The PDK used here is IHP SG13G2 with a modified .lib file: the timing, capacitance and power values were changed, while the .lef, .gds and wire RC files are unchanged. All results below are for the modified .lib, and differ from what the original PDK gives.

## src/rtl/scale_coord_gen.sv

```systemverilog
// rtl/scale_coord_gen.sv - raster walker emitting destination/source coordinate beats for the scaler
// Optional build macro SCALE_COORD_CLAMP_EN saturates src_x/src_y to the source image bounds.
module scale_coord_gen #(
    parameter int SRC_H_NUM = 1280,
    parameter int SRC_V_NUM = 720,
    parameter int MAX_H_NUM = 1920,
    parameter int MAX_V_NUM = 1080,
    parameter int FRAC_BITS = 12
) (
    input  logic        clk,
    input  logic        rstn,
    input  logic        frame_start,
    input  logic [14:0] x_scale,
    input  logic [14:0] y_scale,
    input  logic [10:0] target_h_num,
    input  logic [10:0] target_v_num,
    input  logic        out_ready,
    output logic        out_valid,
    output logic [10:0] dst_x,
    output logic [10:0] dst_y,
    output logic [10:0] src_x,
    output logic [10:0] src_y,
    output logic [11:0] src_x_frac,
    output logic [11:0] src_y_frac,
    output logic        line_end,
    output logic        frame_end,
    output logic        busy,
    output logic        frame_done,
    output logic        cfg_err,
    output logic        frame_miss
);

    typedef enum logic [1:0] {IDLE, LATCH, RUN, DONE} state_t;

    state_t      state;
    logic [14:0] x_sh, y_sh;
    logic [10:0] h_sh, v_sh;
    logic [25:0] acc_x, acc_y;

    logic        accept, load, cfg_bad;
    logic [10:0] nx_dx, nx_dy, nx_sx, nx_sy;
    logic [25:0] nx_ax, nx_ay;
    logic [11:0] nx_fx, nx_fy;
    logic        nx_le, nx_fe;

    assign accept  = (state == RUN) && out_valid && out_ready;
    assign cfg_bad = (target_h_num == 11'd0) || (target_h_num > 11'(MAX_H_NUM)) ||
                     (target_v_num == 11'd0) || (target_v_num > 11'(MAX_V_NUM)) ||
                     (x_scale == 15'd0) || (y_scale == 15'd0);

    // Next beat is computed here so every output field is a plain register.
    always_comb begin
        nx_dx = dst_x;
        nx_dy = dst_y;
        nx_ax = acc_x;
        nx_ay = acc_y;
        load  = 1'b0;
        if (state == LATCH && !cfg_err) begin
            load  = 1'b1;
            nx_dx = 11'd0;
            nx_dy = 11'd0;
            nx_ax = 26'd0;
            nx_ay = 26'd0;
        end else if (accept && !frame_end) begin
            load = 1'b1;
            if (line_end) begin
                nx_dx = 11'd0;
                nx_ax = 26'd0;
                nx_dy = dst_y + 11'd1;
                nx_ay = acc_y + {11'd0, y_sh};
            end else begin
                nx_dx = dst_x + 11'd1;
                nx_ax = acc_x + {11'd0, x_sh};
            end
        end
        nx_sx = 11'(nx_ax >> FRAC_BITS);
        nx_sy = 11'(nx_ay >> FRAC_BITS);
        nx_fx = nx_ax[FRAC_BITS-1:0];
        nx_fy = nx_ay[FRAC_BITS-1:0];
`ifdef SCALE_COORD_CLAMP_EN
        if ((nx_ax >> FRAC_BITS) > 26'(SRC_H_NUM - 1)) begin
            nx_sx = 11'(SRC_H_NUM - 1);
            nx_fx = 12'd0;
        end
        if ((nx_ay >> FRAC_BITS) > 26'(SRC_V_NUM - 1)) begin
            nx_sy = 11'(SRC_V_NUM - 1);
            nx_fy = 12'd0;
        end
`endif
        nx_le = (nx_dx == h_sh - 11'd1);
        nx_fe = nx_le && (nx_dy == v_sh - 11'd1);
    end

    always_ff @(posedge clk or negedge rstn) begin
        if (!rstn) begin
            state      <= IDLE;
            x_sh       <= '0;
            y_sh       <= '0;
            h_sh       <= '0;
            v_sh       <= '0;
            acc_x      <= '0;
            acc_y      <= '0;
            out_valid  <= 1'b0;
            dst_x      <= '0;
            dst_y      <= '0;
            src_x      <= '0;
            src_y      <= '0;
            src_x_frac <= '0;
            src_y_frac <= '0;
            line_end   <= 1'b0;
            frame_end  <= 1'b0;
            busy       <= 1'b0;
            frame_done <= 1'b0;
            cfg_err    <= 1'b0;
            frame_miss <= 1'b0;
        end else begin
            cfg_err    <= 1'b0;
            frame_done <= 1'b0;
            frame_miss <= frame_start && (state != IDLE);
            if (load) begin
                dst_x      <= nx_dx;
                dst_y      <= nx_dy;
                acc_x      <= nx_ax;
                acc_y      <= nx_ay;
                src_x      <= nx_sx;
                src_y      <= nx_sy;
                src_x_frac <= nx_fx;
                src_y_frac <= nx_fy;
                line_end   <= nx_le;
                frame_end  <= nx_fe;
            end
            case (state)
                IDLE: begin
                    if (frame_start) begin
                        x_sh    <= x_scale;
                        y_sh    <= y_scale;
                        h_sh    <= target_h_num;
                        v_sh    <= target_v_num;
                        // Checked on the live inputs, which equal the shadow copy, so the pulse lands in LATCH.
                        cfg_err <= cfg_bad;
                        busy    <= 1'b1;
                        state   <= LATCH;
                    end
                end
                LATCH: begin
                    if (cfg_err) begin
                        busy  <= 1'b0;
                        state <= IDLE;
                    end else begin
                        out_valid <= 1'b1;
                        state     <= RUN;
                    end
                end
                RUN: begin
                    if (accept && frame_end) begin
                        out_valid  <= 1'b0;
                        frame_done <= 1'b1;
                        state      <= DONE;
                    end
                end
                DONE: begin
                    busy  <= 1'b0;
                    state <= IDLE;
                end
                default: state <= IDLE;
            endcase
        end
    end

endmodule
```

## config.mk

```make
export PLATFORM = ihp-sg13g2
export DESIGN_NAME = scale_coord_gen
export DESIGN_NICKNAME = d
export VERILOG_FILES = /design/src/rtl/scale_coord_gen.sv
export SDC_FILE = /design/constraint.sdc
export NUM_CORES = 1
export LEC_CHECK = 0
export BUFFER_PORTS_ARGS = -buffer_cell sg13g2_buf_2
export CORE_ASPECT_RATIO = 2
export CORE_MARGIN = 18
export CORE_UTILIZATION = 40
export DETAILED_ROUTE_END_ITERATION = 10
export GPL_ROUTABILITY_DRIVEN = 1
export LIB_FILES = /design/modified/sg13g2_stdcell_typ_1p20V_25C.lib
export SYNTH_ARGS = -nofsm -noshare
export SYNTH_HDL_FRONTEND = slang
export SYNTH_SLANG_ARGS = --single-unit
```

## constraint.sdc

```tcl
create_clock -name clk -period 5.6 [get_ports clk]
set_clock_uncertainty 0.15 [all_clocks]
set_input_delay 1.12 -clock clk [delete_from_list [all_inputs] [get_ports clk]]
set_output_delay 1.12 -clock clk [all_outputs]
set_load 0.005 [all_outputs]
```

## ihp-sg13g2_excerpts/config.mk

```make
# Some lines of ihp-sg13g2/config.mk
# The design's config.mk overrides what is set with ?=.
export DONT_USE_CELLS += \
sg13g2_lgcp_1 \
sg13g2_sighold \
sg13g2_slgcp_1 \
sg13g2_dfrbp_2
export IO_PLACER_V ?= Metal2
export IO_PLACER_H ?= Metal3
export CORE_MARGIN ?= 17.5
export PLACE_DENSITY ?= 0.65
export MIN_ROUTING_LAYER    ?= Metal2
export MAX_ROUTING_LAYER    ?= Metal5
```

## ihp-sg13g2_excerpts/tech.lef

```lef
# Some lines of ihp-sg13g2/lef/sg13g2_tech.lef
LAYER Metal2
  TYPE ROUTING ;
  DIRECTION VERTICAL ;
  PITCH 0.48 ;
  WIDTH 0.20 ;
END Metal2
LAYER Metal3
  TYPE ROUTING ;
  DIRECTION HORIZONTAL ;
  PITCH 0.42 ;
  WIDTH 0.20 ;
END Metal3
LAYER Metal4
  TYPE ROUTING ;
  DIRECTION VERTICAL ;
  PITCH 0.48 ;
  WIDTH 0.20 ;
END Metal4
LAYER Metal5
  TYPE ROUTING ;
  DIRECTION HORIZONTAL ;
  PITCH 0.42 ;
  WIDTH 0.20 ;
END Metal5
# Some lines of ihp-sg13g2/lef/sg13g2_stdcell.lef
SITE CoreSite
  CLASS CORE ;
  SIZE 0.48 BY 3.78 ;
END CoreSite
```

## ihp-sg13g2_excerpts/setRC.tcl

```tcl
# Some lines of ihp-sg13g2/setRC.tcl
# kohm/um and pF/um, for estimates until the routed wires are extracted.
set_layer_rc -layer Metal2 -resistance 2.53519E-03 -capacitance 1.69121E-04
set_layer_rc -layer Metal3 -resistance 1.54329E-03 -capacitance 1.82832E-04
set_layer_rc -layer Metal4 -resistance 6.31424E-04 -capacitance 1.66454E-04
set_layer_rc -layer Metal5 -resistance 6.84051E-04 -capacitance 8.57431E-05
set_wire_rc -signal -resistance 2.07259E-03 -capacitance 1.73072E-04
set_wire_rc -clock -resistance 2.48603E-03 -capacitance 1.44812E-04
```

## ihp-sg13g2_excerpts/modified/cells.lib

```liberty
/* modified .lib: these are not the original PDK's values */
/* Excerpt of the modified library that the flow read. It holds, for a selection of cell families,
   the type with the most instances after synthesis (run 1). Some cells of the worst setup path
   after layout (run 1) are included. Some of that path's arcs have their delay table, with only the
   index points near the path's slews and loads. Of an arc's conditions, only those that set its
   delay on the path are kept. The other tables are samples, cut to their first index points.
   Everything else is left out. */
/* /design/modified/sg13g2_stdcell_typ_1p20V_25C.lib (modified) */
library (sg13g2_stdcell_typ_1p20V_25C) {
  delay_model : table_lookup;
  capacitive_load_unit (1,pf);
  leakage_power_unit : "1pW";
  time_unit : "1ns";
  voltage_unit : "1V";
  nom_voltage : 1.2;
  power_lut_template (POWER_7x7ds1) {
    variable_1 : input_transition_time;
    variable_2 : total_output_net_capacitance;
  }
  lu_table_template (TIMING_DELAY_7x7ds1) {
    variable_1 : input_net_transition;
    variable_2 : total_output_net_capacitance;
  }
  power_lut_template (passive_POWER_7x1ds1) {
    variable_1 : input_transition_time;
  }
  cell (sg13g2_a21oi_1) {
    area : 9.072;
    cell_leakage_power : 148.82;
    pin (Y) {
      direction : "output";
      function : "!((A1*A2)+B1)";
      timing () {
        related_pin : "A1";
        timing_sense : negative_unate;
        timing_type : combinational;
        cell_rise (TIMING_DELAY_7x7ds1) {
          index_1 ("0.0186, 0.0966, 0.174");
          index_2 ("0.001, 0.0234");
          values ( \
            "0.0609833, 0.232314", \
            "0.0944421, 0.274511", \
            "0.112758, 0.309988" \
          );
        }
      }
    }
    pin (A1) {
      direction : "input";
      capacitance : 0.00265225;
    }
    pin (A2) {
      direction : "input";
      capacitance : 0.00268355;
    }
    pin (B1) {
      direction : "input";
      capacitance : 0.0025329;
    }
  }
  cell (sg13g2_and2_1) {
    area : 9.072;
    cell_leakage_power : 205.039;
    pin (X) {
      direction : "output";
      function : "(A*B)";
    }
    pin (A) {
      direction : "input";
      capacitance : 0.00261884;
    }
    pin (B) {
      direction : "input";
      capacitance : 0.0026122;
    }
  }
  cell (sg13g2_and4_1) {
    area : 14.5152;
    pin (X) {
      direction : "output";
      function : "(A*B*C*D)";
      timing () {
        related_pin : "C";
        timing_sense : positive_unate;
        timing_type : combinational;
        cell_rise (TIMING_DELAY_7x7ds1) {
          index_1 ("0.174, 0.3294, 0.6408");
          index_2 ("0.001, 0.0234, 0.039");
          values ( \
            "0.213395, 0.310745, 0.363141", \
            "0.252461, 0.353442, 0.406244", \
            "0.310727, 0.418035, 0.471653" \
          );
        }
      }
    }
    pin (A) {
      direction : "input";
      capacitance : 0.00244086;
    }
    pin (B) {
      direction : "input";
      capacitance : 0.00257066;
    }
    pin (C) {
      direction : "input";
      capacitance : 0.00256593;
    }
    pin (D) {
      direction : "input";
      capacitance : 0.00257412;
    }
  }
  cell (sg13g2_buf_1) {
    area : 7.2576;
    cell_leakage_power : 173.198;
    pin (X) {
      direction : "output";
      function : "A";
    }
    pin (A) {
      direction : "input";
      capacitance : 0.00208232;
    }
  }
  cell (sg13g2_buf_2) {
    area : 9.072;
    pin (X) {
      direction : "output";
      function : "A";
      timing () {
        related_pin : "A";
        timing_sense : positive_unate;
        timing_type : combinational;
        cell_rise (TIMING_DELAY_7x7ds1) {
          index_1 ("0.0186, 0.0966, 0.174");
          index_2 ("0.001, 0.0468, 0.078");
          values ( \
            "0.0555076, 0.12494, 0.168267", \
            "0.0925733, 0.163076, 0.206356", \
            "0.116556, 0.188525, 0.231871" \
          );
        }
      }
    }
    pin (A) {
      direction : "input";
      capacitance : 0.00240972;
    }
  }
  cell (sg13g2_dfrbpq_1) {
    area : 48.9888;
    cell_leakage_power : 796.405;
    pin (Q) {
      direction : "output";
      function : "IQ";
      timing () {
        related_pin : "CLK";
        timing_sense : non_unate;
        timing_type : rising_edge;
        cell_rise (TIMING_DELAY_7x7ds1) {
          index_1 ("0.0186, 0.0966");
          index_2 ("0.001, 0.0234, 0.039");
          values ( \
            "0.267294, 0.378861, 0.452931", \
            "0.33154, 0.44409, 0.518359" \
          );
        }
      }
    }
    pin (CLK) {
      direction : "input";
      capacitance : 0.00229883;
      internal_power () {
        rise_power (passive_POWER_7x1ds1) {
          index_1 ("0.0186, 0.0966, 0.174");
          values ( \
            "0.0121515, 0.0117266, 0.0117556" \
          );
        }
      }
    }
    pin (D) {
      direction : "input";
      capacitance : 0.00117828;
    }
    pin (RESET_B) {
      direction : "input";
      capacitance : 0.00422193;
    }
    ff (IQ,IQN) {
      clear : "RESET_B'";
      clocked_on : "CLK";
      next_state : "D";
    }
  }
  cell (sg13g2_inv_1) {
    area : 5.4432;
    cell_leakage_power : 126.636;
    pin (Y) {
      direction : "output";
      function : "!(A)";
      timing () {
        related_pin : "A";
        timing_sense : negative_unate;
        timing_type : combinational;
        cell_rise (TIMING_DELAY_7x7ds1) {
          index_1 ("0.0186, 0.0966");
          index_2 ("0.001, 0.0234, 0.039");
          values ( \
            "0.0222099, 0.0916887, 0.138388", \
            "0.0430201, 0.137569, 0.186129" \
          );
        }
      }
    }
    pin (A) {
      direction : "input";
      capacitance : 0.00272408;
    }
  }
  cell (sg13g2_mux2_1) {
    area : 18.144;
    cell_leakage_power : 485.288;
    pin (X) {
      direction : "output";
      function : "(!S*A0)+(S*A1)";
      timing () {
        related_pin : "S";
        timing_sense : negative_unate;
        timing_type : combinational;
        when : "(A0 * !A1)";
        cell_fall (TIMING_DELAY_7x7ds1) {
          index_1 ("0.0186, 0.0966");
          index_2 ("0.001, 0.0234, 0.039");
          values ( \
            "0.206524, 0.304979, 0.358808", \
            "0.256268, 0.354616, 0.408627" \
          );
        }
      }
      internal_power () {
        related_pin : "S";
        rise_power (POWER_7x7ds1) {
          index_1 ("0.0186, 0.0966");
          index_2 ("0.001, 0.0234, 0.039");
          values ( \
            "0.00880447, 0.00917365, 0.00920032", \
            "0.00871587, 0.00906633, 0.00912298" \
          );
        }
      }
    }
    pin (A0) {
      direction : "input";
      capacitance : 0.00219663;
    }
    pin (A1) {
      direction : "input";
      capacitance : 0.00227884;
    }
    pin (S) {
      direction : "input";
      capacitance : 0.00398974;
    }
  }
  cell (sg13g2_nand2_1) {
    area : 7.2576;
    cell_leakage_power : 113.744;
    pin (Y) {
      direction : "output";
      function : "!(A*B)";
    }
    pin (A) {
      direction : "input";
      capacitance : 0.00277049;
    }
    pin (B) {
      direction : "input";
      capacitance : 0.002859;
    }
  }
  cell (sg13g2_nand3_1) {
    area : 9.072;
    pin (Y) {
      direction : "output";
      function : "!(A*B*C)";
      timing () {
        related_pin : "C";
        timing_sense : negative_unate;
        timing_type : combinational;
        cell_fall (TIMING_DELAY_7x7ds1) {
          index_1 ("0.0966, 0.174, 0.3294, 0.6408");
          index_2 ("0.001, 0.0234, 0.039");
          values ( \
            "0.081235, 0.219288, 0.310847", \
            "0.0978912, 0.245179, 0.337945", \
            "0.120784, 0.28952, 0.38763", \
            "0.150654, 0.362963, 0.47278" \
          );
        }
      }
    }
    pin (A) {
      direction : "input";
      capacitance : 0.00276458;
    }
    pin (B) {
      direction : "input";
      capacitance : 0.00288911;
    }
    pin (C) {
      direction : "input";
      capacitance : 0.00286;
    }
  }
  cell (sg13g2_nor2_1) {
    area : 7.2576;
    cell_leakage_power : 97.8497;
    pin (Y) {
      direction : "output";
      function : "!(A+B)";
      timing () {
        related_pin : "B";
        timing_sense : negative_unate;
        timing_type : combinational;
        cell_rise (TIMING_DELAY_7x7ds1) {
          index_1 ("0.0186, 0.0966");
          index_2 ("0.001, 0.0234");
          values ( \
            "0.0630898, 0.298834", \
            "0.103807, 0.361675" \
          );
        }
      }
    }
    pin (A) {
      direction : "input";
      capacitance : 0.00297987;
    }
    pin (B) {
      direction : "input";
      capacitance : 0.00286068;
    }
  }
  cell (sg13g2_o21ai_1) {
    area : 9.072;
    cell_leakage_power : 197.558;
    pin (Y) {
      direction : "output";
      function : "!((A1+A2)*B1)";
      timing () {
        related_pin : "A2";
        timing_sense : negative_unate;
        timing_type : combinational;
        cell_rise (TIMING_DELAY_7x7ds1) {
          index_1 ("0.0186, 0.0966, 0.174");
          index_2 ("0.001, 0.0234");
          values ( \
            "0.0824622, 0.305073", \
            "0.123935, 0.355309", \
            "0.153044, 0.404381" \
          );
        }
      }
      internal_power () {
        related_pin : "B1";
        rise_power (POWER_7x7ds1) {
          index_1 ("0.0186, 0.0966");
          index_2 ("0.001, 0.0234, 0.039");
          values ( \
            "0.00243386, 0.00317192, 0.00316097", \
            "0.00221345, 0.00283272, 0.00288872" \
          );
        }
      }
    }
    pin (A1) {
      direction : "input";
      capacitance : 0.00279839;
    }
    pin (A2) {
      direction : "input";
      capacitance : 0.0027727;
    }
    pin (B1) {
      direction : "input";
      capacitance : 0.00266399;
    }
  }
  cell (sg13g2_or2_1) {
    area : 9.072;
    cell_leakage_power : 135.576;
    pin (X) {
      direction : "output";
      function : "(A+B)";
      timing () {
        related_pin : "A";
        timing_sense : positive_unate;
        timing_type : combinational;
        cell_rise (TIMING_DELAY_7x7ds1) {
          index_1 ("0.0186, 0.0966, 0.174");
          index_2 ("0.001, 0.0234, 0.039");
          values ( \
            "0.0529847, 0.115001, 0.155828", \
            "0.0879186, 0.150426, 0.191303", \
            "0.110447, 0.173772, 0.21461" \
          );
        }
      }
    }
    pin (A) {
      direction : "input";
      capacitance : 0.00244406;
    }
    pin (B) {
      direction : "input";
      capacitance : 0.00227415;
    }
  }
  cell (sg13g2_xnor2_1) {
    area : 14.5152;
    cell_leakage_power : 290.203;
    pin (Y) {
      direction : "output";
      function : "!(A^B)";
    }
    pin (A) {
      direction : "input";
      capacitance : 0.00517205;
    }
    pin (B) {
      direction : "input";
      capacitance : 0.00468125;
    }
  }
  cell (sg13g2_xor2_1) {
    area : 14.5152;
    pin (X) {
      direction : "output";
      function : "(A^B)";
      timing () {
        related_pin : "B";
        timing_sense : positive_unate;
        timing_type : combinational;
        when : "!A";
        cell_fall (TIMING_DELAY_7x7ds1) {
          index_1 ("0.0966, 0.174");
          index_2 ("0.001, 0.0234");
          values ( \
            "0.134614, 0.209441", \
            "0.16012, 0.23683" \
          );
        }
      }
    }
    pin (A) {
      direction : "input";
      capacitance : 0.00528565;
    }
    pin (B) {
      direction : "input";
      capacitance : 0.00472476;
    }
  }
}
```

Results with the modified .lib:
**Word-level counts from Yosys, hierarchy flattened**

Index checks and enable logic that the tools add are counted.

- Register bits after elaboration: 181
- Input bits: 56
- Output and inout bits: 75

- Add/subtract/negate cells: 6
- Order comparisons: 2
- Equality and inequality tests: 9
- Multiplexer cells: 28
- Reductions and logical operators: 30

Operator list:

| operator | count |
|---|---|
| 26-bit 2-to-1 mux | 6 |
| 11-bit 2-to-1 mux | 6 |
| 26-bit by 15-bit adder with 26-bit output | 2 |
| 15-bit zero test | 2 |
| 11-bit by 1-bit adder with 11-bit output, second input constant | 2 |
| 11-bit equality test | 2 |
| 11-bit greater-than comparator, second input constant | 2 |
| 11-bit zero test | 2 |
| 11-bit by 1-bit subtractor with 11-bit output, second input constant | 2 |
| 1-bit 2-to-1 mux | 10 |
| 3-bit AND reduction | 3 |
| 2-bit one-hot mux with 4 select lines | 1 |
| 2-bit nonzero test | 4 |
| 1-bit logical AND | 7 |
| 2-bit 2-to-1 mux | 3 |
| 2-bit inequality test, second input constant | 3 |
| 2-bit AND reduction | 3 |
| 1-bit logical OR | 5 |
| 2-bit equality test, second input constant | 2 |
| 1-bit one-hot mux with 3 select lines | 1 |
| 3-bit nonzero test | 1 |
| 2-bit by 1-bit equality test with 1-bit output, second input constant | 1 |
| 1-bit zero test | 2 |
| 2-bit zero test | 1 |
| other kinds (2) | 2 |

**Longest topological paths before layout**

Gate-level depths: netlist (run 1).

- Depth in word-level cells: 8
- Mapped depth: 15
- Depth with buffers taken out: 11

**Least setup slack after synthesis (run 1)**

Ideal clock, no wire load.

- Kind: input to register
- From: input port out_ready
- To: register frame_end
- Arrival: 3.006 ns
- Required time: 5.219 ns
- Setup slack: 2.213 ns
- Cell stages on the path: 13
- Buffers on the path: 2
- Path through: nand2_1 > nor4_2 > buf_2 > and4_1 > buf_2 > nand3_1 > xor2_1 > nor2_1 > xor2_1 > mux2_1 > nor4_1 > nand3_1 > o21ai_1

- Longest elaborated chain between the ends: 6
- Elaborated cells on any way between the ends: 11

RTL lines:

| what | RTL line | source |
|---|---|---|
| start, declared | 17 | `input logic out_ready,` |
| 1-bit logical AND * | 46 | `assign accept = (state == RUN) && out_valid && out_ready;` |
| 1-bit logical AND * | 64 | `end else if (accept && !frame_end) begin` |
| 11-bit 2-to-1 mux | 64 |  |
| 11-bit 2-to-1 mux | 58 | `if (state == LATCH && !cfg_err) begin` |
| 11-bit equality test (on tied branches) | 90, 91 |  |
| 1-bit logical AND | 91 | `nx_fe = nx_le && (nx_dy == v_sh - 11'd1);` |
| end signal, assigned | 130 | `frame_end <= nx_fe;` |
| end, declared | 26 | `output logic frame_end,` |

Every way passes the cells marked *; elsewhere a longest branch is shown, timed or not.
A chain may end at the register's enable or synchronous reset.

**Worst setup path after layout (run 1)**

Ends and elaborated chain as after synthesis.

**Use of the excerpt's cells after synthesis (run 1)**

Cells by type:

| cell | count | total area (um^2) |
|---|---|---|
| dfrbpq_1 | 129 | 6,319.6 |
| o21ai_1 | 76 | 689.5 |
| nand2_1 | 64 | 464.5 |
| mux2_1 | 62 | 1,124.9 |
| nor2_1 | 60 | 435.5 |
| xnor2_1 | 47 | 682.2 |
| buf_1 | 47 | 341.1 |
| a21oi_1 | 34 | 308.4 |
| inv_1 | 30 | 163.3 |
| xor2_1 | 26 | 377.4 |
| and2_1 | 26 | 235.9 |
| nand3_1 | 17 | 154.2 |
| or2_1 | 16 | 145.2 |
| and4_1 | 6 | 87.1 |
| buf_2 | 4 | 36.3 |
| types not in the excerpt (22) | 185 | 2,261.9 |
| total | 829 | 13,826.9 |

**Slew, load and delay along the final worst setup path (run 1)**

Loads are pin plus wire capacitance. Wire resistance can move a delay away from a plain table lookup.

- Kind: input to register
- Input arrival: 1.1200 ns

Arc by arc:

| cell | arc | edges | wire delay to the input (ns) | input transition (ns) | fanout | load capacitance (pF) | cell delay (ns) |
|---|---|---|---|---|---|---|---|
| buf_2 | A->X | rise->rise | 0.0000 | 0.0001 | 2 | 0.0115 | 0.0625 |
| nand2_1 | B->Y | rise->fall | 0.0001 | 0.0331 | 4 | 0.0213 | 0.1234 |
| nor4_2 | D->Y | fall->rise | 0.0002 | 0.1557 | 6 | 0.0312 | 0.5138 |
| and4_1 | C->X | rise->rise | 0.0013 | 0.5611 | 5 | 0.0279 | 0.4169 |
| nand3_1 | C->Y | rise->fall | 0.0004 | 0.1571 | 1 | 0.0060 | 0.1265 |
| xor2_1 | B->X | fall->fall | 0.0001 | 0.1003 | 1 | 0.0038 | 0.1451 |
| nor2_1 | B->Y | fall->rise | 0.0000 | 0.0677 | 2 | 0.0079 | 0.1658 |
| xor2_1 | B->X | rise->rise | 0.0001 | 0.1850 | 1 | 0.0054 | 0.1865 |
| mux2_1 | S->X | rise->fall | 0.0000 | 0.0950 | 1 | 0.0050 | 0.2727 |
| nor4_1 | D->Y | fall->rise | 0.0000 | 0.0610 | 1 | 0.0096 | 0.3346 |
| nand3_1 | C->Y | rise->fall | 0.0001 | 0.3811 | 1 | 0.0033 | 0.1440 |
| o21ai_1 | A2->Y | fall->rise | 0.0000 | 0.0836 | 1 | 0.0020 | 0.1268 |

- Arrival: 3.7410 ns
- Required time: 5.5506 ns
- Setup slack: 1.8096 ns

Results with the modified .lib:
==> run_results.csv, run 1 <==
group,metric,value,unit
run_status,status,"finished with violations",
run_status,violations,"max-fanout violations",
global_routing,grt_pass1_vias,6395,
synthesis,synth_top_area_cell,"dfrbpq_1",
synthesis,synth.distinct_cells,37,
global_routing,antenna_found_initial,0,
critical_path,cp-end-kind,"register",
drt,drtIter0Drc,432,
critical_path,crit_chain,"buf_2 -> nand2_1 -> nor4_2 -> and4_1 -> nand3_1 -> xor2_1 -> nor2_1 -> xor2_1 -> mux2_1 -> nor4_1 -> nand3_1 -> o21ai_1",
pwr,swShare,23.8,%
global_routing,overflow,0,
cts,numClockSinks,129,
drt,metal3_length,12300,µm
drt,totalWireLength,29400,µm
critical_path,start_kind,"input pin",
critical_path,critPathArrivalTime,3.74,ns
cts,post-cts-setup-buffers,0,
floorplan,io_pins,131,
finish,stdcell_area,16300,µm²
critical_path,crit_path_max_fanout,6,
critical_path,cpMaxStageDelayCell,"nor4_2",
finish,n_antenna_cell,0,
drt,routedWlPerCell,29.4,µm
pwr,ir_worst_vdd,0.00228,V
worst_hold_path,hold_path_class,"register to register",
pwr,finalPower,3.85,mW
cts,clk_path_buf_depth,3,
cts,cts_root_buf,"buf_8",
pwr,p_sw,0.916,mW
sta,clock.fmax,264,MHz
drt,wl_metal4,506,µm
synthesis,ys_seq_area_share,45.7,%
critical_path,critical_path_buf_inv_count,1,
pwr,leakage,1450,nW
global_routing,metal4_usage,0.137,%
floorplan,core_area,34200,µm²
synthesis,synth.avg_cell_area,16.7,µm²
finish,drive_above_1_share,20.0,%
cts,cts_tree,"built",
pwr,power_frac_clock,25.8,%
sta,worst_slew_pin_slew,0.734,ns
critical_path,cp.depth,12,
pwr,internal_power,2.93,mW
drt,wirelength_metal2,16600,µm
cts,clk_latency,0.35,ns
sta,drv_slew,0,
sta,setup_tns,0,ns
cts,htreeDepth,5,
floorplan,fp.dieArea,50100,µm²
synthesis,ys_ff_latch,129,
global_routing,grt_busiest_layer,"Metal2",
pwr,pwr-share-seq,50.8,%
global_routing,grt_pass1_wl,45400,µm
sta,hold_viol,0,
drt,avgViaCountPerCell,6.35,
synthesis,synth_nets,885,
floorplan,die_y,299,µm
sta,hold_ws,0.338,ns
synthesis,syn_area,13800,µm²
drt,dr_total_vias,6367,
critical_path,reg2reg_depth,11,
cts,cts_resized,0,
place,io_buffers,130,
critical_path,crit_required,5.55,ns
sta,setup_viol,0,
floorplan,initial_core_util,40.5,%
pwr,pwr_density_cell,236,nW/µm²
floorplan,nWellTaps,0,
sta,slew-limit-headroom,70.7,%
finish,area_delta_synth_final,18.1,%
floorplan,die_w,167,µm
global_routing,grt_use_metal2,21.8,%
drt,dr.pass1.iters,5,
flow_run,cap_violations,0,
synthesis,synth-main-ff-cell,"dfrbpq_1",
sta,drv_fanout,1,
pwr,combPwrFrac,23.4,%
cts,cts_made_buffers,49,
sta,fin_crit,3.79,ns
floorplan,num_rows,69,
global_routing,grt_max_degree,17,
critical_path,cp_top_family,"simple AND/OR/NAND/NOR gates",
finish,fillers,2006,
cts,path_clk_slew,0.02,ns
finish,nets,1060,
critical_path,slowest_delay,0.51,ns
sta,rsz0062_at_grt,"no",
synthesis,yosys_warnings,1,
global_routing,grt_use_total,8.06,%
synthesis,synth_top_area_share,45.7,%
worst_hold_path,hold_depth,2,
synthesis,yosys-top-cells-area,"dfrbpq_1 46%, mux2_1 8.1%, o21ai_1 5.0%, xnor2_1 4.9%, nand2_1 3.4%",
global_routing,metal3_usage,11.5,%
sta,period_share,67.7,%
place,dpl.hpwl,22900,µm
critical_path,critPathKind,"input pin to register",
drt,ant_nets,0,
place,placed_area,14800,µm²
place,place.gp.congestion,0.542,
cts,holdBufCountCts,0,
synthesis,syn_inst,829,
drt,post-route-drc-count,0,
-- per-stage QoR --
stage          std cells  utilization (%)  worst slack [ns]
2_1_floorplan        829                -              2.21
3_3_place_gp         953             43.4              1.56
3_5_place_dp         953             43.4              1.44
4_1_cts             1003             47.8              1.79
5_1_grt             1003             47.8              1.43
6_report            1003             47.8              1.81
-- path summary, 6_finish.rpt --
kind	start	to	slack [ns]
min in group asynchronous	rstn	src_y_frac[1]	0.97
min reg2reg	busy	busy	0.34
max	out_ready	frame_end	1.81
min	busy	busy	0.34
max in group asynchronous	rstn	x_sh[10]	3.37
max reg2reg	state[1]	frame_end	2.20
-- power groups by stage --
stage	clock, mW	combinational [mW]	sequential (mW)
after floorplan	0	0.773	1.88
after global placement	0	0.887	1.96
after detailed placement	0	0.899	1.96
after CTS	1.00	0.905	1.96
after global routing	1.05	1.00	1.99
final	0.992	0.901	1.95
-- worst min-delay path: cells and delay by family (launching register included) --
family,cells,cell delay (ns)
flops,1,0.31
simple gates,1,0.05
compound gates,1,0.05
-- flip-flops by register name, indices dropped and copies added (netlist names), 2 cells and up --
register and count:
state 2, src_x_frac 11, dst_x 11, src_y 11, src_y_frac 11, v_sh 11, dst_y 11, h_sh 11
x_sh 15, y_sh 15, src_x 11
-- area by class of cell --
class                           count  area, µm²  share of cell area [%]
Clock buffer                       50       1510                    9.27
Inverter                           30        163                    1.00
Multi-Input combinational cell    612       6780                    41.5
Sequential cell                   129       6320                    38.7
Timing Repair Buffer              182       1560                    9.53
-- synth_stat cells, types with 4 or more instances --
cell,count
nand4_1,9
xor2_1,26
nor4_1,15
a221oi_1,4
and3_1,8
a22oi_1,18
or2_1,16
and2_1,26
a21oi_1,34
or3_1,12
buf_1,47
nand2_1,64
buf_2,4
nor3_2,6
dfrbpq_1,129
mux2_1,62
nand2b_1,13
nor3_1,26
nor2_1,60
inv_1,30
a21o_1,28
o21ai_1,76
nor2b_1,9
and4_1,6
or4_1,4
nor2_2,6
nand3b_1,11
xnor2_1,47
nand3_1,17
-- cells in the final DEF, fill, tap and decap left out, types with 16 or more instances in the layout --
cell type / Yosys / routed
nor3_1: 26 / 26
mux2_1: 62 / 62
nand3_1: 17 / 17
xnor2_1: 47 / 47
buf_1: 47 / 52
o21ai_1: 76 / 76
nor2_1: 60 / 60
a22oi_1: 18 / 18
buf_2: 4 / 131
nand2_1: 64 / 64
dfrbpq_1: 129 / 129
xor2_1: 26 / 26
and2_1: 26 / 26
or2_1: 16 / 16
a21oi_1: 34 / 34
a21o_1: 28 / 28
inv_1: 30 / 30
buf_16: 2 / 16
buf_8: 3 / 33
-- layer usage --
metal | share of wire [%] | vias to the layer above
Metal5 | 0 | -
Metal4 | 1.7 | 0
Metal3 | 42 | 94
Metal2 | 56 | 2951
Metal1 | - | 3322
-- kinds of logic (layout without fill, tap and decap cells) --
| logic type | after synthesis | count (layout) | share of synthesized area (%) |
|---|---|---|---|
| buf+inv | 88 | 262 | 5.29 |
| simple gates | 313 | 313 | 21.2 |
| mux | 62 | 62 | 8.14 |
| flops | 129 | 129 | 45.7 |
| compound gates | 164 | 164 | 12.0 |
| xor+xnor | 73 | 73 | 7.66 |
No activity file was read; power rests on OpenSTA's default activity.
==> run 2, diff against run 1 <==
--- a/config.mk
+++ b/config.mk
@@ -5,6 +5,7 @@
 export SDC_FILE = /design/constraint.sdc
 export NUM_CORES = 1
 export LEC_CHECK = 0
+export ABC_AREA = 1
 export BUFFER_PORTS_ARGS = -buffer_cell sg13g2_buf_2
 export CORE_ASPECT_RATIO = 2
 export CORE_MARGIN = 18
==> constraint.sdc (replaced) <==
create_clock -name clk -period 3.5 [get_ports clk]
set_clock_uncertainty 0.15 [all_clocks]
set_input_delay 0.7 -clock clk [delete_from_list [all_inputs] [get_ports clk]]
set_output_delay 0.7 -clock clk [all_outputs]
set_load 0.005 [all_outputs]
Results with the modified .lib:
==> run 2 against run 1 <==
  * The run still ends with max-fanout violations unresolved
  * Utilization grew 1.1 points
  * Clock-buffer cell count unchanged
  * Clock power rose by 59%
  * Area after synthesis shrank 0.51%
  * Sequential power is 53% higher
  * Final cell count grew 28%
  * Setup slack got worse by 0.89 ns
  * Routed wire length shrank 7.3%
  * Die area fell by 0.43%
  * First-iteration DRC count fell by 14%
  * Sequential share of layout area down 0.76 points
  * Combinational power up 91%
  * Largest cell class is now sequential cells
  * Highest routed layer unchanged
==> run_results.csv, run 2 <==
group,metric,value,unit
finish,area_delta_synth_final,21.1,%
sta,rsz0062_at_grt,"no",
critical_path,critPathKind,"register to register",
critical_path,critical_path_buf_inv_count,10,
finish,mostFrequentLayoutCells,"285 x nand2_1, 239 x inv_1, 131 x buf_2, 129 x dfrbpq_1, 110 x nand3_1",
sta,fin_crit,2.58,ns
run_status,violations,"max-fanout violations",
critical_path,slowest_delay,0.34,ns
critical_path,start_kind,"register",
worst_hold_path,hold_depth,2,
finish,drive_above_1_share,15.7,%
sta,hold_viol,0,
synthesis,synth_nets,1126,
synthesis,ys_ff_latch,129,
sta,period_share,73.8,%
sta,clock.fmax,387,MHz
synthesis,synth.distinct_cells,25,
place,dp_slack,0.606,ns
synthesis,synthTopCellsByCount,"285 x nand2_1, 239 x inv_1, 129 x dfrbpq_1, 110 x nand3_1, 96 x o21ai_1",
cts,post-cts-setup-buffers,0,
drt,dr.max_layer_used,"Metal4",
cts,cts_made_buffers,49,
worst_hold_path,hold_path_class,"register to register",
critical_path,cp_top_family,"simple AND/OR/NAND/NOR gates",
drt,wl_metal4,612,µm
pwr,ir_worst_vdd,0.00540,V
sta,setup_viol,0,
sta,slew-limit-headroom,89.6,%
synthesis,synth_top_area_cell,"dfrbpq_1",
drt,dr_total_vias,6846,
critical_path,critPathArrivalTime,2.59,ns
cts,holdBufCountCts,0,
cts,clk_latency,0.35,ns
floorplan,io_pins,131,
critical_path,cp-end-kind,"register",
synthesis,synth-main-ff-cell,"dfrbpq_1",
floorplan,initial_core_util,40.4,%
finish,n_antenna_cell,0,
global_routing,overflow,0,
finish,fillers,2113,
pwr,leakage,1400,nW
pwr,finalPower,6.29,mW
critical_path,reg2reg_depth,25,
floorplan,num_rows,69,
global_routing,grt_max_degree,17,
cts,numClockSinks,129,
place,dpl.hpwl,21900,µm
synthesis,ys_seq_area_share,45.9,%
drt,drtIter0Drc,370,
finish,nets,1339,
synthesis,yosysMostFrequentCell,"nand2_1",
drt,post-route-drc-count,0,
place,io_buffers,130,
floorplan,die_w,167,µm
drt,routedWlPerCell,21.3,µm
drt,metal3_length,11200,µm
floorplan,core_area,34100,µm²
critical_path,crit_required,3.51,ns
floorplan,nWellTaps,0,
place,placed_area,15100,µm²
global_routing,grt_use_total,7.63,%
critical_path,crit_top_cell,"nand2_2",
critical_path,crit_path_max_fanout,4,
global_routing,grt_pass1_wl,43500,µm
synthesis,syn_area,13800,µm²
synthesis,synth.avg_cell_area,12.9,µm²
synthesis,syn_inst,1070,
cts,cts_tree,"built",
place,place.gp.congestion,0.522,
sta,drv_fanout,1,
synthesis,synth_top_area_share,45.9,%
run_status,status,"finished with violations",
drt,wirelength_metal2,15500,µm
sta,setup_tns,0,ns
drt,avgViaCountPerCell,5.34,
drt,ant_nets,0,
flow_run,cap_violations,0,
synthesis,yosys_warnings,1,
sta,worst_slew_pin_slew,0.260,ns
cts,clk_path_buf_depth,3,
pwr,pwr_density_cell,378,nW/µm²
finish,final_common_cell,"nand2_1",
critical_path,cpMaxStageDelayCell,"dfrbpq_1",
cts,path_clk_slew,0.02,ns
sta,drv_slew,0,
sta,fin_ws,0.917,ns
cts,cts_resized,0,
drt,totalWireLength,27300,µm
floorplan,die_y,298,µm
cts,htreeDepth,5,
synthesis,yosys-top-cells-area,"dfrbpq_1 46%, nand2_1 15%, inv_1 9.5%, nand3_1 7.3%, o21ai_1 6.3%",
floorplan,fp.dieArea,49900,µm²
cts,cts_root_buf,"buf_8",
global_routing,antenna_found_initial,0,
drt,dr.pass1.iters,4,
finish,finish.utilization,48.9,%
finish,stdcell_area,16700,µm²
global_routing,grt_pass1_vias,6870,
finish,reg_top3,"x_sh (15), y_sh (15)",
critical_path,cp.depth,25,
## run 2: cell count changes after synthesis, moves of 27 or more
cell / previous run / this run
nor2_1: 60 / 0
inv_1: 30 / 239
buf_1: 47 / 20
a21oi_1: 34 / 4
nand3_1: 17 / 110
mux2_1: 62 / 2
nand2b_1: 13 / 75
nand2_1: 64 / 285
## run 2: path summary, 6_finish.rpt
kind                           from        end  slack, ns
setup / recovery           state[0]  frame_end       0.92
max in group asynchronous      rstn   dst_x[7]       1.89
min in group asynchronous      rstn    v_sh[5]       0.56
hold / removal              v_sh[4]    v_sh[4]       0.31
setup reg to reg           state[0]  frame_end       0.92
hold reg to reg             v_sh[4]    v_sh[4]       0.31
## run 2: layout make-up
cell class | count | area [µm²] | share of cell area (%)
sequential | 129 | 6320 | 37.9
multi-input combinational | 670 | 5870 | 35.3
timing repair buffer | 185 | 1580 | 9.48
clock buffer | 50 | 1510 | 9.08
inverter | 248 | 1370 | 8.25
## run 2: kinds of logic (layout without fill, tap and decap cells)
kind of cell	after synthesis	count (layout)	synth area share (%)
flip-flops	129	129	45.9
XOR/XNOR	29	29	3.06
buffers and inverters	271	483	11.4
AO/OA/AOI/OAI	109	109	7.44
multiplexers	2	2	0.264
AND/OR/NAND/NOR	530	530	31.9
## run 2: worst reg2reg max path: cells and delay by family, from the launching register on
family        cells  stage delay (ns)
simple gates     15             1.36
flops             1             0.34
buf+inv          10             0.52
## run 2: stage by stage
stage                     hold WS, ns  std cells
after global placement          0.292       1232
after detailed placement        0.299       1232
after floorplan                 0.278       1070
after CTS                       0.313       1282
after global routing            0.327       1282
final                           0.306       1282
## run 2: power by group
part | switching [mW] | internal [mW]
registers | 0.174 | 2.82
logic | 0.906 | 0.815
clock network | 0.508 | 1.07
total | 1.59 | 4.70
## run 2: per-layer routing
metal   up-vias  track usage (%)
Metal1     3813                -
Metal2     2933             20.7
Metal3      100             11.0
Metal4        0                0
Metal5        -                0
==> run 3, diff against run 2 <==
==> constraint.sdc (replaced) <==
create_clock -name clk -period 2.5 [get_ports clk]
set_clock_uncertainty 0.15 [all_clocks]
set_input_delay 0.5 -clock clk [delete_from_list [all_inputs] [get_ports clk]]
set_output_delay 0.5 -clock clk [all_outputs]
set_load 0.005 [all_outputs]
Results with the modified .lib:
==> run 3 against run 2 <==
  * The run still ends with max-fanout violations unresolved
  * Worst hold slack got worse by 0.082 ns
  * Final cell count increased by 3.2%
  * Die area unchanged
  * Critical path type unchanged
  * Critical endpoint unchanged
  * Largest cell class unchanged
==> run_results.csv, run 3 (synthesized netlist as in run 2, its figures left out) <==
group,metric,value,unit
critical_path,crit_path_max_fanout,3,
sta,worst_slew_pin_slew,0.325,ns
sta,clock.fmax,421,MHz
cts,clk_path_buf_depth,3,
sta,setup_viol,0,
finish,drive_above_1_share,18.2,%
critical_path,slowest_delay,0.33,ns
critical_path,r2r_start,"state[0]",
drt,avgViaCountPerCell,5.32,
sta,fin_ws,0.127,ns
drt,routedWlPerCell,21.4,µm
place,io_buffers,130,
finish,nets,1380,
floorplan,core_area,34100,µm²
place,placed_area,15400,µm²
sta,fin_crit,2.37,ns
sta,hold_viol,0,
drt,wl_metal4,751,µm
critical_path,critPathKind,"register to register",
floorplan,die_y,298,µm
pwr,leakage,1380,nW
floorplan,nWellTaps,0,
critical_path,cpMaxStageDelayCell,"dfrbpq_2",
global_routing,antenna_found_initial,0,
run_status,violations,"max-fanout violations",
critical_path,endpoint,"frame_end",
place,dpl.hpwl,22100,µm
drt,metal3_length,11500,µm
finish,fillers,2052,
floorplan,io_pins,131,
drt,post-route-drc-count,0,
flow_run,cap_violations,0,
cts,cts_root_buf,"buf_8",
sta,period_share,94.9,%
drt,dr.pass1.iters,5,
critical_path,crit_top_cell,"nand2_2",
drt,drtIter0Drc,304,
finish,area_delta_synth_final,24.3,%
global_routing,grt_use_total,7.77,%
global_routing,grt_pass1_vias,6947,
finish,mostFrequentLayoutCells,"264 x nand2_1, 237 x inv_1, 136 x buf_2, 120 x dfrbpq_1, 110 x nand3_1",
pwr,pwr_density_cell,523,nW/µm²
run_status,status,"finished with violations",
place,dp_slack,-0.00748,ns
floorplan,fp.dieArea,49900,µm²
pwr,ir_worst_vdd,0.00862,V
finish,reg_top3,"x_sh (15), y_sh (15)",
cts,cts_made_buffers,49,
cts,clk_latency,0.35,ns
cts,htreeDepth,5,
critical_path,reg2reg_to,"frame_end",
sta,drv_fanout,1,
critical_path,critPathArrivalTime,2.38,ns
drt,ant_nets,0,
cts,numClockSinks,129,
floorplan,die_w,167,µm
place,place.gp.congestion,0.523,
global_routing,grt_pass1_wl,44400,µm
critical_path,reg2reg_depth,28,
drt,totalWireLength,28300,µm
finish,finish.utilization,50.2,%
pwr,finalPower,8.94,mW
critical_path,start_kind,"register",
critical_path,rrSetupSlack,0.13,ns
sta,rsz0062_at_grt,"yes",
sta,drv_slew,0,
worst_hold_path,hold_depth,3,
worst_hold_path,hold_path_class,"input pin to register",
global_routing,overflow,0,
critical_path,crit_required,2.51,ns
global_routing,grt_max_degree,17,
floorplan,num_rows,69,
sta,slew-limit-headroom,87.1,%
cts,cts_tree,"built",
finish,n_antenna_cell,0,
critical_path,startpoint,"state[0]",
critical_path,cp-end-kind,"register",
drt,dr_total_vias,7035,
finish,final_common_cell,"nand2_1",
drt,wirelength_metal2,16000,µm
finish,stdcell_area,17100,µm²
cts,path_clk_slew,0.02,ns
floorplan,initial_core_util,40.4,%
run 3: critical path, delay by kind of cell, from the launching register on:
kind	cells	cell delay, ns
buf+inv	12	0.62
simple gates	16	1.09
flops	1	0.33
run 3: power by group:
part | internal (mW) | total, mW | switching (mW)
Sequential | 3.95 | 4.19 | 0.235
Combinational | 1.20 | 2.52 | 1.33
Clock | 1.50 | 2.23 | 0.726
Total | 6.65 | 8.94 | 2.29
run 3: worst min path at each step:
stage	start	end	slack (ns)
5_1_grt	out_ready	frame_done	0.20
3_5_place_dp	v_sh[7]	v_sh[7]	0.30
2_1_floorplan	h_sh[1]	h_sh[1]	0.28
6_report	out_ready	frame_done	0.22
4_1_cts	out_ready	frame_done	0.19
3_3_place_gp	v_sh[6]	v_sh[6]	0.29
run 3: layout make-up:
| type | instances | area [µm²] | area share, % |
|---|---|---|---|
| repair buffers | 226 | 1930 | 11.3 |
| flip-flops and latches | 129 | 6340 | 37.1 |
| multi-input cells | 670 | 5950 | 34.8 |
| inverters | 248 | 1380 | 8.05 |
| clock buffers | 50 | 1510 | 8.85 |
run 3: timing repair:
| item | CTS | global route |
|---|---|---|
| hold buffers | 0 | 0 |
| gates resized for setup | 0 | 36 |
| setup buffers | 0 | 15 |
| endpoints found under the setup margin | 0 | 20 |
run 3: per-layer routing:
| metal | vias to the layer above | part of all wire, % | GRT usage [%] |
|---|---|---|---|
| Metal1 | 3908 | - | - |
| Metal5 | - | 0.042 | 0 |
| Metal2 | 3005 | 57 | 21.0 |
| Metal3 | 120 | 41 | 11.3 |
| Metal4 | 2 | 2.7 | 0 |
run 3: metrics by stage:
stage | TNS [ns] | hold slack [ns] | instances
floorplan | 0 | 0.278 | 1070
global placement | 0 | 0.292 | 1258
detailed placement | -0.0100 | 0.298 | 1258
CTS | 0 | 0.189 | 1308
global route | -0.221 | 0.198 | 1323
finish | 0 | 0.225 | 1323
